File: config.mk
export PLATFORM = ihp-sg13g2
export DESIGN_NAME = da2_sample_sched
export DESIGN_NICKNAME = d
export VERILOG_FILES = /design/src/rtl/da2_sample_sched.sv
export SDC_FILE = /design/constraint.sdc
export NUM_CORES = 1
export LEC_CHECK = 0
export BUFFER_PORTS_ARGS = -buffer_cell sg13g2_buf_2
export CAP_MARGIN = 5
export CORE_MARGIN = 22
export CORE_UTILIZATION = 45
export DETAILED_ROUTE_END_ITERATION = 8
export PLACE_DENSITY = 0.66
export SETUP_SLACK_MARGIN = 0.3
export SLEW_MARGIN = 20
export SYNTH_ARGS = -nofsm -noshare
export SYNTH_HDL_FRONTEND = slang
export SYNTH_SLANG_ARGS = --single-unit
File: constraint.sdc
create_clock -name clk -period 2.51 [get_ports clk]
set_input_delay 0.1255 -clock clk [delete_from_list [all_inputs] [get_ports clk]]
set_output_delay 0.1255 -clock clk [all_outputs]
set_load 0.1 [all_outputs]
File: src/rtl/da2_sample_sched.sv
// Purpose: paces two filter channels onto a dual 12-bit DAC, one update strobe per sample period.
// Latency: a held sample reaches value0/value1 at the next tick's LOAD; update follows LOAD by one cycle.
// Backpressure: each channel has a one-deep holding register; sx_ready drops while a code is pending.
module da2_sample_sched #(
  parameter int SAMPLE_DIV  = 2500,
  parameter int XFER_CYCLES = 450
) (
  input  logic        clk,
  input  logic        rst,
  input  logic        en,
  input  logic [15:0] s0_data,
  input  logic        s0_valid,
  output logic        s0_ready,
  input  logic [15:0] s1_data,
  input  logic        s1_valid,
  output logic        s1_ready,
  output logic [11:0] value0,
  output logic [11:0] value1,
  output logic        update,
  output logic [1:0]  underrun,
  output logic        overrun,
  input  logic        clear_flags
);

  localparam int TW = $clog2(SAMPLE_DIV + 1);
  localparam int BW = $clog2(XFER_CYCLES + 1);
  localparam logic [TW-1:0] TICK_LAST = TW'(SAMPLE_DIV - 1);
  localparam logic [BW-1:0] BUSY_LOAD = BW'(XFER_CYCLES - 1);

  localparam logic [1:0] ST_IDLE = 2'd0;
  localparam logic [1:0] ST_LOAD = 2'd1;
  localparam logic [1:0] ST_BUSY = 2'd2;

  logic [1:0]    state;
  logic [TW-1:0] tick_cnt;
  logic [BW-1:0] busy_cnt;
  logic          tick;
  logic          in_load;
  logic          pend0, pend1;
  logic [11:0]   hold0, hold1;

  // The three sub-LSB bits carry no information once rounded on bit 3.
  logic unused_lsbs;
  assign unused_lsbs = ^{s0_data[2:0], s1_data[2:0]};

  // Q1.15 -> 12-bit offset binary: round half up on bit 3, clamp the single
  // positive overflow case (0x7FF + 1), then flip the sign bit.
  function automatic logic [11:0] to_code(input logic [12:0] d);
    logic [12:0] r;
    logic [11:0] s;
    r = {d[12], d[12:1]} + {12'd0, d[0]};
    if (!r[12] && r[11]) s = 12'h7FF;
    else                 s = r[11:0];
    return {~s[11], s[10:0]};
  endfunction

  assign tick     = en & (tick_cnt == TICK_LAST);
  assign in_load  = (state == ST_LOAD);
  assign s0_ready = ~pend0;
  assign s1_ready = ~pend1;

  // Sample-period counter; parked at zero while disabled.
  always_ff @(posedge clk or posedge rst) begin
    if (rst)                    tick_cnt <= '0;
    else if (!en)               tick_cnt <= '0;
    else if (tick_cnt == TICK_LAST) tick_cnt <= '0;
    else                        tick_cnt <= tick_cnt + TW'(1);
  end

  // Channel 0 holding register; a pending code can't be accepted and consumed in one cycle.
  always_ff @(posedge clk or posedge rst) begin
    if (rst) begin
      pend0 <= 1'b0;
      hold0 <= 12'h800;
    end else if (s0_valid && !pend0) begin
      pend0 <= 1'b1;
      hold0 <= to_code(s0_data[15:3]);
    end else if (in_load) begin
      pend0 <= 1'b0;
    end
  end

  // Channel 1 holding register, same scheme as channel 0.
  always_ff @(posedge clk or posedge rst) begin
    if (rst) begin
      pend1 <= 1'b0;
      hold1 <= 12'h800;
    end else if (s1_valid && !pend1) begin
      pend1 <= 1'b1;
      hold1 <= to_code(s1_data[15:3]);
    end else if (in_load) begin
      pend1 <= 1'b0;
    end
  end

  // IDLE -> LOAD on tick, LOAD -> BUSY for XFER_CYCLES cycles, back to IDLE.
  always_ff @(posedge clk or posedge rst) begin
    if (rst) begin
      state    <= ST_IDLE;
      busy_cnt <= '0;
    end else begin
      case (state)
        ST_IDLE: if (tick) state <= ST_LOAD;
        ST_LOAD: begin
          state    <= ST_BUSY;
          busy_cnt <= BUSY_LOAD;
        end
        ST_BUSY: begin
          if (busy_cnt == '0) state <= ST_IDLE;
          else                busy_cnt <= busy_cnt - BW'(1);
        end
        default: state <= ST_IDLE;
      endcase
    end
  end

  // Output codes latch in LOAD so they are settled when update fires.
  always_ff @(posedge clk or posedge rst) begin
    if (rst) begin
      value0 <= 12'h800;
      value1 <= 12'h800;
      update <= 1'b0;
    end else begin
      update <= in_load;
      if (in_load && pend0) value0 <= hold0;
      if (in_load && pend1) value1 <= hold1;
    end
  end

  // Sticky error flags; a set in the same cycle as clear_flags wins.
  always_ff @(posedge clk or posedge rst) begin
    if (rst) begin
      underrun <= 2'b00;
      overrun  <= 1'b0;
    end else begin
      if (in_load && !pend0)  underrun[0] <= 1'b1;
      else if (clear_flags)   underrun[0] <= 1'b0;
      if (in_load && !pend1)  underrun[1] <= 1'b1;
      else if (clear_flags)   underrun[1] <= 1'b0;
      if (tick && state != ST_IDLE) overrun <= 1'b1;
      else if (clear_flags)         overrun <= 1'b0;
    end
  end

endmodule

==> metrics.cfg <==
[run_status]
status=finished, violations left
violations=fanout limit

[worst_setup_path]
timing.critical_path.buf_inv=5
r2r_cells=8
setup.worst_path.start=state[1]
worst_ep_required_time_ns=2.71
cp_cell_sequence=inv_1 -> nand2_2 -> inv_2 -> nand2_2 -> buf_1 -> buf_1 -> buf_1 -> o21ai_1
crit_path_frequent_cell=buf_1
reg2reg_slack_ns=1.16
r2r-end=value1[0]
cp-end-kind=flip-flop
path_delay_family=buffers and inverters
cp_max_fo=7
critical_path.reg2reg.startpoint=state[1]
cp_slowest_cell=dfrbpq_1
path_depth=8
critical_path_class=flip-flop to flip-flop
start_kind=flip-flop
critical_path.max_stage_delay_ns=0.21
critical_path_arrival_ns=1.55
endpoint=value1[0]

[die]
initial_core_util=0.465
core-area_mm2=0.0141
die_w_um=165
io_pins=68
die_y_um=165
tap_cells=0
row_count=31
die_area_mm2=0.0271

[synth]
yosys_warnings=1
synth_seq_area_share=0.575
synth_cells=364
synth.top_cell.area_share=0.575
synth_ff_type=dfrbpq_1
syn_area_mm2=0.00656
synth.avg_cell_area_um2=18.0
synthesis.nets=402
yosys_register_bits=77
post-synth-top-count-cell=dfrbpq_1
synth_cell_types=30
yosys-top-cells-count=dfrbpq_1, nand2_1, inv_1, o21ai_1, nor2_1
synthTopCellsByArea=dfrbpq_1, o21ai_1, mux2_1
yosysTopAreaCell=dfrbpq_1

[grt]
grt_max_degree=17
grt_pass1_wl_mm=17.7
antenna_found_initial=0
grt_pass1_vias=2961
track_usage=0.0585
grt_overflow=0

[routing]
viasPerCell=6.05
final_antenna_net_count=0
firstDrtPassIters=4
post_drt_wl_per_cell_um=23.9
wl_metal3_mm=4.83
routed-wl-metal4_um=169
metal2Wirelength_mm=6.10
drc=0
num_vias=2808
drt_iter0_markers=110
drt-total-wl_mm=11.1

[power_and_ir_drop]
power.density_mw_per_mm2=340
p_comb_frac=0.043
power.switching_mw=0.380
switching_share=0.145
clkPwrFrac=0.302
p_seq_frac=0.656
p_int_mw=2.23
peakVddDrop_v=0.0177
cellLeakagePower_nw=444
finalPower_mw=2.61

[placement]
place_congestion=0.517
post-dp-hpwl_mm=8.58
io_buffers=61

[finish]
nFillCells=792
fin_nets=501
drive_gt1_frac=0.188
syn_to_final_growth_pct=17.3
diodes=0

[sta]
tightest_slew_ns=0.516
fmax_mhz=738
drv_fanout=1
max-slew-margin-rel=0.794
fin_tns_setup_ns=0
finClkSkew_ns=0.00479
setup_viol=0
finalHoldViolCount=0
drv_slew=0
min_period_over_period=0.540
rsz0062_at_grt=no
min_period_ns=1.35

[clock_tree]
cts_htree_levels=4
clkSinkCount=77
cts.repair.resized=0
insertion_delay_ns=0.33
cts_hold_buf=6
cts_tree=done
clk_pin_slew_ns=0.03
clk_path_buf_depth=2
cts_buffers=17
root_buffer=buf_4
post-cts-setup-buffers=0

[min_path]
hp-class=primary input to flip-flop

[job]
cap_violations=0

-- worst min-delay path by stage --
stage	to	cells after the start	slack, ns	start
6_report	hold0[10]	3	0.01	s0_data[14]
5_1_grt	hold0[6]	3	0.004	s0_data[10]
4_1_cts	hold0[10]	3	0.005	s0_data[14]
3_5_place_dp	value0[4]	2	0.28	value0[4]
3_3_place_gp	value0[1]	2	0.27	value0[1]
2_1_floorplan	hold0[11]	2	0.23	s0_data[15]
-- cell families after synthesis --
kind of cell,synth area share
xor+xnor,0.0487
simple gates,0.180
mux,0.0470
compound gates,0.103
buf+inv,0.0462
flops,0.575
-- layer usage --
metal | share of wire | up-vias | track usage
Metal5 | 0 | - | 0
Metal2 | 0.55 | 1273 | 0.149
Metal4 | 0.015 | 0 | 0
Metal1 | - | 1504 | -
Metal3 | 0.43 | 31 | 0.0916
-- state kept, by name, indices dropped and copies added, names as in the netlist --
signal / flops
busy_cnt: 9
hold0: 12
hold1: 12
overrun: 1
pend0: 1
pend1: 1
state: 2
tick_cnt: 12
underrun: 2
update: 1
value0: 12
value1: 12
-- placed cells by master (no fill, tap or decap) --
master          n
a21o_1          4
a21oi_1         4
a21oi_2         2
a221oi_1        1
a22oi_1        19
and4_1          2
buf_1          21
buf_2          61
buf_4           1
buf_8          16
dfrbpq_1       77
dlygate4sd3_1   7
inv_1          40
inv_2           1
mux2_1         17
nand2_1        41
nand2_2         2
nand2b_1       10
nand3_1        11
nand4_1         6
nor2_1         27
nor2b_1         7
nor3_1         12
nor3_2          2
nor4_1          7
nor4_2          2
o21ai_1        37
or2_1           2
or3_1           2
or4_1           1
xnor2_1        18
xor2_1          4
-- area by class of cell --
class | count | area, um2 | share of cell area
Timing Repair Buffer | 89 | 820 | 0.107
Clock buffer | 17 | 392 | 0.0509
Multi-Input combinational cell | 240 | 2480 | 0.323
Clock inverter | 3 | 16.3 | 0.00212
Sequential cell | 77 | 3770 | 0.490
Inverter | 38 | 209 | 0.0271
-- power groups by stage --
| stage | sequential (mW) | combinational (mW) | clock, mW |
|---|---|---|---|
| final | 1.71 | 0.111 | 0.788 |
| after detailed placement | 1.73 | 0.104 | 0 |
| after global placement | 1.73 | 0.102 | 0 |
| after floorplan | 1.73 | 0.0629 | 0 |
| after CTS | 1.71 | 0.111 | 0.806 |
| after global routing | 1.71 | 0.126 | 0.853 |
-- per-stage QoR --
stage / cells / setup WS (ns) / area, um2 / hold WS, ns / util
finish: 464 / 1.16 / 7690 / 0.0130 / 0.545
global route: 464 / 1.01 / 7690 / 0.00433 / 0.545
CTS: 463 / 1.14 / 7680 / 0.00480 / 0.544
detailed placement: 437 / 1.16 / 7170 / 0.276 / 0.508
global placement: 437 / 1.16 / 7170 / 0.274 / 0.508
floorplan: 364 / 0.839 / 6560 / 0.231 / -
-- worst reg2reg max path, stage by stage (launching register included) --
cell and delay (ns):
dfrbpq_1 0.21, inv_1 0.11, nand2_2 0.14, inv_2 0.10, nand2_2 0.13, buf_1 0.15
buf_1 0.14, buf_1 0.14, o21ai_1 0.10
No activity file was read; power rests on OpenSTA's default activity.
